File: config.mk
export PLATFORM = asap7
export DESIGN_NAME = id_ex_operand_stage
export DESIGN_NICKNAME = d
export VERILOG_FILES = /design/src/rtl/core_defs_pkg.sv /design/src/rtl/forward_unit.sv /design/src/rtl/id_ex_operand_stage.sv
export SDC_FILE = /design/constraint.sdc
export NUM_CORES = 1
export LEC_CHECK = 0
export ABC_AREA = 1
export BUFFER_PORTS_ARGS = -buffer_cell BUFx2_ASAP7_75t_R
export CAP_MARGIN = 25
export CORE_UTILIZATION = 57
export CORNER = WC
export CTS_CLUSTER_SIZE = 25
export DETAILED_ROUTE_END_ITERATION = 8
export GPL_ROUTABILITY_DRIVEN = 0
export MAX_ROUTING_LAYER = M5
export PLACE_DENSITY = 0.93
export SYNTH_ARGS = -nofsm -noshare
export SYNTH_HDL_FRONTEND = slang
export SYNTH_HIERARCHICAL = 1
export SYNTH_MINIMUM_KEEP_SIZE = 0
export SYNTH_SLANG_ARGS = --single-unit
File: constraint.sdc
# times in ps, capacitances in fF
create_clock -name clk -period 1094 [get_ports clk]
set_input_delay 164.1 -clock clk [delete_from_list [all_inputs] [get_ports clk]]
set_output_delay 164.1 -clock clk [all_outputs]
set_load 3 [all_outputs]
File: src/rtl/core_defs_pkg.sv
// rtl/core_defs_pkg.sv - shared RV32I core widths, ALU op codes and bubble values
package core_defs_pkg;

   localparam int XLEN       = 32;
   localparam int REG_ADDR_W = 5;

   localparam logic [3:0] ALU_AND  = 4'b0000;
   localparam logic [3:0] ALU_OR   = 4'b0001;
   localparam logic [3:0] ALU_ADD  = 4'b0010;
   localparam logic [3:0] ALU_SUB  = 4'b0110;
   localparam logic [3:0] ALU_SLT  = 4'b0111;
   localparam logic [3:0] ALU_XOR  = 4'b1000;
   localparam logic [3:0] ALU_SLL  = 4'b1001;
   localparam logic [3:0] ALU_SLTU = 4'b1010;
   localparam logic [3:0] ALU_SRL  = 4'b1011;
   localparam logic [3:0] ALU_SRA  = 4'b1100;

   // A bubble is all-zero except the ALU op, so an idle ALU computes 0 + 0.
   localparam logic [3:0] BUBBLE_ALU_CONTROL = ALU_ADD;

   typedef enum logic [1:0] {
      FWD_REG = 2'b00,
      FWD_WB  = 2'b01,
      FWD_EXM = 2'b10
   } fwd_sel_e;

endpackage

File: src/rtl/forward_unit.sv
// rtl/forward_unit.sv - EX/MEM and MEM/WB bypass select for two source registers
module forward_unit
   import core_defs_pkg::*;
#(
   parameter int REG_ADDR_W = core_defs_pkg::REG_ADDR_W
) (
   input  logic [REG_ADDR_W-1:0] rs1_i,
   input  logic [REG_ADDR_W-1:0] rs2_i,
   input  logic [REG_ADDR_W-1:0] exm_rd_i,
   input  logic                  exm_reg_write_i,
   input  logic [REG_ADDR_W-1:0] wb_rd_i,
   input  logic                  wb_reg_write_i,
   output fwd_sel_e              rs1_sel_o,
   output fwd_sel_e              rs2_sel_o
);

   logic exm_live;
   logic wb_live;

   // x0 is hardwired to zero, so a write to it must never be bypassed.
   assign exm_live = exm_reg_write_i && (exm_rd_i != '0);
   assign wb_live  = wb_reg_write_i && (wb_rd_i != '0);

   always_comb begin
      rs1_sel_o = FWD_REG;
      rs2_sel_o = FWD_REG;
      if (exm_live && (exm_rd_i == rs1_i))     rs1_sel_o = FWD_EXM;
      else if (wb_live && (wb_rd_i == rs1_i))  rs1_sel_o = FWD_WB;
      if (exm_live && (exm_rd_i == rs2_i))     rs2_sel_o = FWD_EXM;
      else if (wb_live && (wb_rd_i == rs2_i))  rs2_sel_o = FWD_WB;
   end

endmodule

File: src/rtl/id_ex_operand_stage.sv
// rtl/id_ex_operand_stage.sv - ID/EX register, operand forwarding and load-use stall
module id_ex_operand_stage
   import core_defs_pkg::*;
#(
   parameter int XLEN       = core_defs_pkg::XLEN,
   parameter int REG_ADDR_W = core_defs_pkg::REG_ADDR_W
) (
   input  logic                  clk,
   input  logic                  reset,
   input  logic                  id_valid,
   input  logic [XLEN-1:0]       id_pc,
   input  logic [REG_ADDR_W-1:0] id_rs1,
   input  logic [REG_ADDR_W-1:0] id_rs2,
   input  logic [REG_ADDR_W-1:0] id_rd,
   input  logic [XLEN-1:0]       id_rs1_data,
   input  logic [XLEN-1:0]       id_rs2_data,
   input  logic [XLEN-1:0]       id_imm,
   input  logic [3:0]            id_alu_control,
   input  logic                  id_alu_src,
   input  logic                  id_a_sel_pc,
   input  logic                  id_reg_write,
   input  logic                  id_mem_read,
   input  logic                  id_mem_write,
   input  logic                  flush,
   input  logic                  ex_stall,
   input  logic [REG_ADDR_W-1:0] exm_rd,
   input  logic                  exm_reg_write,
   input  logic [XLEN-1:0]       exm_result,
   input  logic [REG_ADDR_W-1:0] wb_rd,
   input  logic                  wb_reg_write,
   input  logic [XLEN-1:0]       wb_data,
   output logic [XLEN-1:0]       alu_a,
   output logic [XLEN-1:0]       alu_b,
   output logic [3:0]            alu_control,
   output logic [XLEN-1:0]       ex_store_data,
   output logic [XLEN-1:0]       ex_pc,
   output logic [REG_ADDR_W-1:0] ex_rd,
   output logic                  ex_reg_write,
   output logic                  ex_mem_read,
   output logic                  ex_mem_write,
   output logic                  ex_valid,
   output logic                  hazard_stall
);

   typedef struct packed {
      logic                  valid;
      logic [XLEN-1:0]       pc;
      logic [REG_ADDR_W-1:0] rs1;
      logic [REG_ADDR_W-1:0] rs2;
      logic [REG_ADDR_W-1:0] rd;
      logic [XLEN-1:0]       rs1_data;
      logic [XLEN-1:0]       rs2_data;
      logic [XLEN-1:0]       imm;
      logic [3:0]            alu_control;
      logic                  alu_src;
      logic                  a_sel_pc;
      logic                  reg_write;
      logic                  mem_read;
      logic                  mem_write;
   } stage_t;

   stage_t   stage_q, stage_d, bubble, incoming;
   fwd_sel_e rs1_sel, rs2_sel;
   logic [XLEN-1:0] fwd_rs1, fwd_rs2;

   always_comb begin
      bubble             = '0;
      bubble.alu_control = BUBBLE_ALU_CONTROL;
   end

   always_comb begin
      incoming = '{valid: id_valid, pc: id_pc, rs1: id_rs1, rs2: id_rs2, rd: id_rd,
                   rs1_data: id_rs1_data, rs2_data: id_rs2_data, imm: id_imm,
                   alu_control: id_alu_control, alu_src: id_alu_src,
                   a_sel_pc: id_a_sel_pc, reg_write: id_reg_write,
                   mem_read: id_mem_read, mem_write: id_mem_write};
   end

   // Only the instruction in EX can be a pending load; the bubble it causes clears it.
   always_comb begin
      hazard_stall = 1'b0;
      if (!reset && !flush && stage_q.valid && stage_q.mem_read && (stage_q.rd != '0) &&
          id_valid && ((stage_q.rd == id_rs1) || (stage_q.rd == id_rs2)))
         hazard_stall = 1'b1;
   end

   always_comb begin
      stage_d = incoming;
      if (reset || flush)     stage_d = bubble;
      else if (ex_stall)      stage_d = stage_q;
      else if (hazard_stall)  stage_d = bubble;
   end

   always_ff @(posedge clk) begin
      stage_q <= stage_d;
   end

   forward_unit #(.REG_ADDR_W(REG_ADDR_W)) u_forward_unit (
      .rs1_i           (stage_q.rs1),
      .rs2_i           (stage_q.rs2),
      .exm_rd_i        (exm_rd),
      .exm_reg_write_i (exm_reg_write),
      .wb_rd_i         (wb_rd),
      .wb_reg_write_i  (wb_reg_write),
      .rs1_sel_o       (rs1_sel),
      .rs2_sel_o       (rs2_sel)
   );

   always_comb begin
      case (rs1_sel)
         FWD_EXM: fwd_rs1 = exm_result;
         FWD_WB:  fwd_rs1 = wb_data;
         default: fwd_rs1 = stage_q.rs1_data;
      endcase
      case (rs2_sel)
         FWD_EXM: fwd_rs2 = exm_result;
         FWD_WB:  fwd_rs2 = wb_data;
         default: fwd_rs2 = stage_q.rs2_data;
      endcase
   end

   assign alu_a         = stage_q.a_sel_pc ? stage_q.pc  : fwd_rs1;
   assign alu_b         = stage_q.alu_src  ? stage_q.imm : fwd_rs2;
   assign ex_store_data = fwd_rs2;
   assign alu_control   = stage_q.alu_control;
   assign ex_pc         = stage_q.pc;
   assign ex_rd         = stage_q.rd;
   assign ex_reg_write  = stage_q.reg_write;
   assign ex_mem_read   = stage_q.mem_read;
   assign ex_mem_write  = stage_q.mem_write;
   assign ex_valid      = stage_q.valid;

endmodule

Word level (Yosys, flattened, before mapping)
Cells that the tools add are included.

Add/sub/neg operators: 0. Multipliers: 0. Div/mod/pow operators: 0. Magnitude comparators: 0. Equal/unequal tests: 10. Shifts and indexed selects: 0. Muxes and demuxes: 10. Bitwise operators: 0. Reduce and logical (&&, ||, !) cells: 19.

Operator list (number): $mux W153 (1); $pmux W32 S2 (2); $mux W32 (2); $eq A5 B5 Y1 (6); $reduce_bool A5 Y1 (3); $logic_and A1 B1 Y1 (12); $eq A2 B1 Y1 const B (2); $eq A2 B2 Y1 const B (2); $mux W2 (2); $mux W1 (3); $logic_not A1 Y1 (2); $logic_or A1 B1 Y1 (2).

Bits in registers: 153. Bits in latches: 0. Bits in writable memories: 0. ROM bits: 0. Output and inout port bits: 142. Memories: 0.

Logic depth before layout (Yosys ltp)
Gate-level depths: netlist of the first run.

Word-level depth: 9. Gate-level depth with buffers: 12. Depth with buffers taken out: 11.

By module
The synthesis of the first run kept the hierarchy.

Modules (own cells, without submodules): id_ex_operand_stage (instances 1, cells each 1198, area an instance 145.523 um^2, sequential area each 44.615 um^2); forward_unit (instances 1, cells each 46, area an instance 6.124 um^2, sequential area each 0.000 um^2).

Least setup slack after synthesis of the first run
OpenSTA, ideal clock, no wires.

Path kind: input port to output port. Start: input exm_rd[2]. End: output alu_b[10]. Data arrival time: 555.6 ps. Slack: 374.3 ps. Stages on the path: 9. Path buffers: 3. Cell sequence: OR2x2 -> OAI21x1 -> NOR3x2 -> BUFx2 -> XNOR2x2 -> BUFx2 -> AO221x1 -> BUFx2 -> AO21x1.

Word-level cells in the longest chain between the ends: 7.

Ends and longest elaborated chain: start, declared (RTL line id_ex_operand_stage.sv:26) `input logic [REG_ADDR_W-1:0] exm_rd,`; $reduce_bool A5 Y1 (RTL line forward_unit.sv:21) `assign exm_live = exm_reg_write_i && (exm_rd_i != '0);`; $logic_and A1 B1 Y1 (RTL line forward_unit.sv:21); $logic_and A1 B1 Y1 * (RTL line forward_unit.sv:29) `if (exm_live && (exm_rd_i == rs2_i)) rs2_sel_o = FWD_EXM;`; $mux W2 * (RTL line forward_unit.sv:29); named net rs2_sel[1] (RTL line id_ex_operand_stage.sv:63) `fwd_sel_e rs1_sel, rs2_sel;`; $eq A2 B1 Y1 / $eq A2 B2 Y1 (equally long branches) (RTL line id_ex_operand_stage.sv:115) `case (rs2_sel)`; $pmux W32 S2 * (RTL line id_ex_operand_stage.sv:115); named net ex_store_data[10] (RTL line id_ex_operand_stage.sv:35) `output logic [XLEN-1:0] ex_store_data,`; $mux W32 * (RTL line id_ex_operand_stage.sv:123) `assign alu_b = stage_q.alu_src ? stage_q.imm : fwd_rs2;`; end, declared (RTL line id_ex_operand_stage.sv:33) `output logic [XLEN-1:0] alu_b,`.

The timed path passes the listed nets; every way through them passes the cells marked *.

Final worst setup path of the first run
Start: register stage_q[111] (netlist bit). End: output alu_b[14].

Word-level cells in the longest chain between the ends: 7.

Ends and longest elaborated chain: start, declared (RTL line id_ex_operand_stage.sv:62) `stage_t stage_q, stage_d, bubble, incoming;`; start signal, assigned (RTL line id_ex_operand_stage.sv:95) `stage_q <= stage_d;`; $eq A5 B5 Y1 (RTL line forward_unit.sv:30) `else if (wb_live && (wb_rd_i == rs2_i)) rs2_sel_o = FWD_WB;`; $logic_and A1 B1 Y1 (RTL line forward_unit.sv:30); $mux W1 (RTL line forward_unit.sv:30); $mux W2 * (RTL line forward_unit.sv:29); named net rs2_sel[0] (RTL line id_ex_operand_stage.sv:63); $eq A2 B1 Y1 / $eq A2 B2 Y1 (equally long branches) (RTL line id_ex_operand_stage.sv:115); $pmux W32 S2 * (RTL line id_ex_operand_stage.sv:115); $mux W32 * (RTL line id_ex_operand_stage.sv:123).

Marked as above.

==> results of run 1 <==
[worst max-delay path, delay by kind of cell, from the launching register on]
family,cells,cell delay (ps)
flops,1,82
compound gates,2,98
buf+inv,4,223
simple gates,5,145
xor+xnor,1,62
[layout by cell type (no fill, tap or decap), drive strengths merged, types with 10 or more instances in the layout]
cell,instances
AO21,194
XNOR2,29
AND2,23
AND3,34
AO22,10
AOI21,153
NAND2,11
DFFHQN,153
OA22,32
INV,133
BUF,415
NOR2,54
AO221,54
OAI21,155
[registers in the layout, indices dropped and copies added, names as in the netlist]
signal and count:
stage_q 108, alu_control 4, ex_reg_write 1, ex_pc 32, ex_mem_write 1, ex_rd 5
ex_valid 1, ex_mem_read 1
[kinds of logic (layout without fill, tap and decap cells)]
logic type	after synthesis	after routing	synth area share, %
simple gates	134	134	8.422
flops	153	153	29.42
xor+xnor	34	34	3.615
compound gates	601	601	44.27
buf+inv	322	553	14.27
[path summary, 6_finish.rpt]
kind                                    end  slack [ps]  depth (start not counted)
worst max-delay path              alu_b[14]         177                         12
worst min-delay path               ex_rd[3]          62                          3
worst max register to register  stage_q[21]         491                          8
worst min register to register  stage_q[42]          98                          2
[through the flow]
step / utilization (%) / hold WS, ps / cell area, sq um / setup WS [ps] / instances
finish: 66.76 / 61.73 / 175.8 / 177.5 / 1595
detailed placement: 63.96 / 97.94 / 168.4 / 232.0 / 1563
CTS: 66.76 / 58.48 / 175.8 / 186.8 / 1595
floorplan: - / 94.88 / 151.6 / 374.3 / 1244
global placement: 63.96 / 97.18 / 168.4 / 240.7 / 1563
global route: 66.76 / 53.37 / 175.8 / 150.9 / 1595
[routing by layer]
metal / wire length [um] / track usage (%)
M7: 0 / -
M6: 0 / -
M5: 287 / 6.229
M4: 764 / 7.424
M3: 1971 / 28.33
M2: 1493 / 36.15
[layout make-up]
cell class	instances	area share, %
Timing Repair Buffer	391	16.44
Multi-Input combinational cell	769	48.58
Sequential cell	153	25.41
Clock buffer	24	3.052
Clock inverter	8	1.136
Tap cell	120	1.991
Inverter	130	3.393
[where the power goes]
part / internal (W) / switching [W]
sequential: 0.000137 / 0.00000446
combinational: 0.0000359 / 0.0000457
clock: 0.0000861 / 0.0000586
==> metrics.md, run 1 <==
| Metric | Value |
|---|---|
| Synth area leaders | `DFFHQNx1 (29%), OAI21x1 (12%), AOI21x1 (12%), AO21x1 (11%), BUFx2 (8.0%)` |
| Status | `finished clean` |
| Syn Nets | `1,477` |
| Power density cells | `2103 nW/um^2` |
| Sink Count | `153` |
| Cells after Synth | `1,244` |
| Worst-Margin Slew | `269.8 ps` |
| GRT Overall Usage | `20.57%` |
| Post-synthesis area per instance | `0.1219 sq um` |
| Hold buffer count at CTS | `0` |
| Root buffer cell | `BUFx4` |
| IO Pins | `375` |
| CTS tree | `done` |
| Startpoint types | `register` |
| Crit path cell chain | `INVx1, XNOR2x2, NAND2x1, NOR2x1, NAND2x1, NOR2x2, INVx2, NOR2x1, BUFx2, AO221x1, AO21x1, BUFx2` |
| Share of cells above drive strength 1 | `35.66%` |
| Die footprint | `335.3 sq um` |
| Beginning of the worst hold path | `id_rd[3]` |
| Post-synthesis sequential area ratio | `29.42%` |
| Fill cells | `1,306` |
| Area Growth Syn to Fin | `15.91%` |
| Setup TNS | `0 ps` |
| Post-synth top area cell | `DFFHQNx1` |
| Final period utilization | `83.78%` |
| Skew final | `9.927 ps` |
| Multi-input gate area | `85.40 sq um` |
| Largest net degree at the start of global routing | `86` |
| DRT iter0 DRCs | `382` |
| DRT Pass-1 Iters | `5` |
| Clock Pin Slew Worst Setup and Hold Paths | `28 ps` |
| Die Span Y | `18.31 um` |
| Yosys top cell area share | `29.42%` |
| Remaining routing DRC violations | `0` |
| Req. time, crit path | `930 ps` |
| Final hold violation count | `0` |
| Routed Antenna Nets | `0` |
| Yosys Warn Count | `33` |
| Setup violations, final | `0` |
| Min Tclk post-route | `916.5 ps` |
| # diodes | `0` |
| Critical Setup Path Class | `reg -> out` |
| CORE AREA | `263.3 sq um` |
| Crit. End Element | `output port` |
| CTS resizes | `0` |
| CP arrival | `752 ps` |
| Peak supply drop | `0.001070 V` |
| Yosys reg bits | `153` |
| Crit-path max cell delay | `84 ps` |
| Slowest stage cell, crit path | `INVx2` |
| Port Buf Inserts | `374` |
| Most numerous cell in the Yosys netlist | `AO21x1` |
| Initial Util | `57.59%` |
| Vias/cell | `8.080` |
| Final WL | `4.517 mm` |
| CTS HTree Levels | `4` |
| Fraction of registers with async set/reset | `0%` |
| Max_slew headroom | `15.69%` |
| Gr ovfl total | `0` |
| Fmax | `1091 MHz` |
| Vias in the first global route | `11,780` |
| Post-CTS setup buffers | `0` |
| First-pass GRT wire length | `6.710 mm` |
| FP Rows | `60` |
| Vias | `12,890` |
| Leakage | `2100 nW` |
| Die width | `18.31 um` |
| Wire length per cell | `2.832 um` |
| Synth Flop Type | `DFFHQNx1` |
| Total power | `0.0003697 W` |
| Netlist Area Pre-Place | `151.6 sq um` |
| Crit Path Max Fanout | `33` |
| Crit path launch | `stage_q[111]` |
| Synth cell types | `32` |
| Hpwl dp | `3.487 mm` |
| RSZ-0062 raised after global routing | `false` |
| Slew Limit Fails | `0` |
| Clock latency on the worst-skew pair | `127 ps` |
| Most frequent cells after synthesis | `AO21x1 (194), BUFx2 (167), OAI21x1 (155)` |
| FF-to-FF Start | `ex_rd[4]` |
| Worst Hold Class | `in -> reg` |
| Nets | `1,695` |
| Register area | `44.66 sq um` |
| CTS max path bufs | `2` |
| Max-cap violations | `0` |
| Cts bufs inserted | `17` |
Note: power is estimated with default switching activity, not from simulation.
==> inputs of run 2 (changes only) <==
- CORE_UTILIZATION: 57 -> 48
- PLACE_DENSITY: 0.93 -> 0.84
- clock period: 1094 -> 840 ps (I/O delays scaled with it)
==> run 2 against run 1 <==
Combinational power up 32%; clock power rose by 30%; final cell count is 1.0% higher; sequential power is 30% higher; largest power group unchanged; final area is essentially flat; power up 30%; worst setup slack lost 150 ps; first-iteration DRC count grew 14%; highest routed layer unchanged; register-to-register slack worse by 250 ps.
==> metrics.md, run 2 (synthesis gave the netlist of run 1 again) <==
| Metric | Value |
|---|---|
| Status | `finished clean` |
| Share of cells above drive strength 1 | `35.92%` |
| CTS max path bufs | `2` |
| Clock Pin Slew Worst Setup and Hold Paths | `27 ps` |
| DRT iter0 DRCs | `434` |
| Slew Limit Fails | `0` |
| Die Span Y | `19.77 um` |
| Placed Area | `169.0 sq um` |
| Critical Setup Path Class | `reg -> out` |
| Die width | `19.77 um` |
| Clock latency on the worst-skew pair | `132 ps` |
| CORE AREA | `310.8 sq um` |
| Worst-Margin Slew | `309.5 ps` |
| Die footprint | `391.0 sq um` |
| Final period utilization | `96.96%` |
| Startpoint types | `register` |
| Hold Path Depth | `3` |
| Top reg by flops | `stage_q` |
| CP arrival | `689 ps` |
| Most common cell after layout, fill and taps aside | `BUFx2` |
| Fill cells | `1,630` |
| Nets | `1,701` |
| R2R cell count | `8` |
| Final hold slack | `18.60 ps` |
| Fmax | `1228 MHz` |
| Max_slew headroom | `3.279%` |
| Sink Count | `153` |
| Cts bufs inserted | `17` |
| Initial Util | `48.79%` |
| Gr ovfl total | `0` |
| Vias/cell | `8.032` |
| Port Buf Inserts | `374` |
| Crit path cell chain | `INVx1, XNOR2x2, NAND3x1, NOR3x2, NOR2x2, INVx2, BUFx4f, AND3x1, AO221x1, AO21x1, BUFx2` |
| Slowest stage cell, crit path | `DFFHQNx1` |
| Max-cap violations | `0` |
| Worst setup margin | `25.51 ps` |
| Crit-path max cell delay | `82 ps` |
| Dpl ws | `97.03 ps` |
| IO Pins | `375` |
| Largest net degree at the start of global routing | `81` |
| Total power | `0.0004811 W` |
| DRT Pass-1 Iters | `4` |
| RSZ-0062 raised after global routing | `false` |
| CTS tree | `done` |
| FP Rows | `65` |
| Most frequent cells in the layout | `BUFx2 (378), AO21x1 (194), OAI21x1 (155), AOI21x1 (153), DFFHQNx1 (151)` |
| Remaining routing DRC violations | `0` |
| CTS HTree Levels | `4` |
| Max FFs per register | `108` |
| Area Growth Syn to Fin | `15.93%` |
| Req. time, crit path | `714 ps` |
| # diodes | `0` |
| First-pass GRT wire length | `6.769 mm` |
| Vias | `12,940` |
| Setup TNS | `0 ps` |
| Routed Antenna Nets | `0` |
| Crit. End Element | `output port` |
| Design area | `175.8 sq um` |
| Crit Path Max Fanout | `32` |
| Hpwl dp | `3.489 mm` |
| Worst Hold Class | `in -> reg` |
| Min Tclk post-route | `814.5 ps` |
| Wire length per cell | `2.919 um` |
| Final WL | `4.702 mm` |
| Peak supply drop | `0.001178 V` |
| Leakage | `2124 nW` |
| Root buffer cell | `BUFx4` |
| Setup violations, final | `0` |
| Skew final | `11.63 ps` |
| Vias in the first global route | `11,660` |
| Reg2Reg Setup Slack | `236 ps` |
| Final hold violation count | `0` |
| GRT Overall Usage | `18.30%` |
| Power density cells | `2737 nW/um^2` |
## run 2: cell count changes in the layout (fill, tap and decap cells not counted), moves of 3 or more
| cell | change |
|---|---|
| BUFx2 | -5 |
| BUFx3 | +7 |
| CKINVDCx5p33 | -3 |
| INVx5 | +4 |
## run 2: per-layer routing
| layer | vias to the layer above | track usage [%] | wire [um] |
|---|---|---|---|
| M5 | 0 | 5.276 | 314 |
| M6 | 0 | - | 0 |
| M1 | 4664 | - | - |
| M7 | - | - | 0 |
| M4 | 284 | 5.665 | 703 |
| M3 | 1287 | 25.75 | 2022 |
| M2 | 6705 | 32.48 | 1661 |
## run 2: path summary, 6_finish.rpt
kind | from | end
max | stage_q[112] | alu_b[23]
min | id_rs1_data[0] | stage_q[73]
max reg2reg | ex_rd[4] | stage_q[14]
min reg2reg | stage_q[80] | stage_q[80]
## run 2: repair_timing
item | 4_1_cts | 5_1_grt
hold buffers | 0 | 0
gates resized for setup | 1 | 8
setup buffers | 0 | 3
pin swaps | 0 | 1
gates cloned | 0 | 1
setup endpoints to repair | 1 | 49
## run 2: area by class of cell
cell class / count / area (sq um) / area share, %
multi-input cells: 770 / 85.56 / 48.66
flip-flops and latches: 153 / 44.66 / 25.40
repair buffers: 396 / 29.55 / 16.81
inverters: 130 / 5.963 / 3.392
clock buffers: 24 / 5.511 / 3.135
well taps: 130 / 3.791 / 2.156
clock inverters: 8 / 0.7727 / 0.4395
## run 2: power breakdown
part / internal (W) / switching, W / total [W] / leakage (nW)
Sequential: 0.000178 / 0.00000515 / 0.000184 / 411
Combinational: 0.0000472 / 0.0000609 / 0.000110 / 1580
Clock: 0.000114 / 0.0000736 / 0.000188 / 129
## run 2: per-stage QoR
stage               cells  util, %
global placement     1575    54.37
CTS                  1607    56.39
floorplan            1244        -
finish               1611    56.56
global route         1611    56.56
detailed placement   1575    54.37
## run 2: critical path, delay by kind of cell (launching register included)
family / cells / cell delay (ps)
AND/OR/NAND/NOR: 4 / 153
XOR/XNOR: 1 / 61
buffers and inverters: 4 / 147
flip-flops: 1 / 82
AO/OA/AOI/OAI: 2 / 100
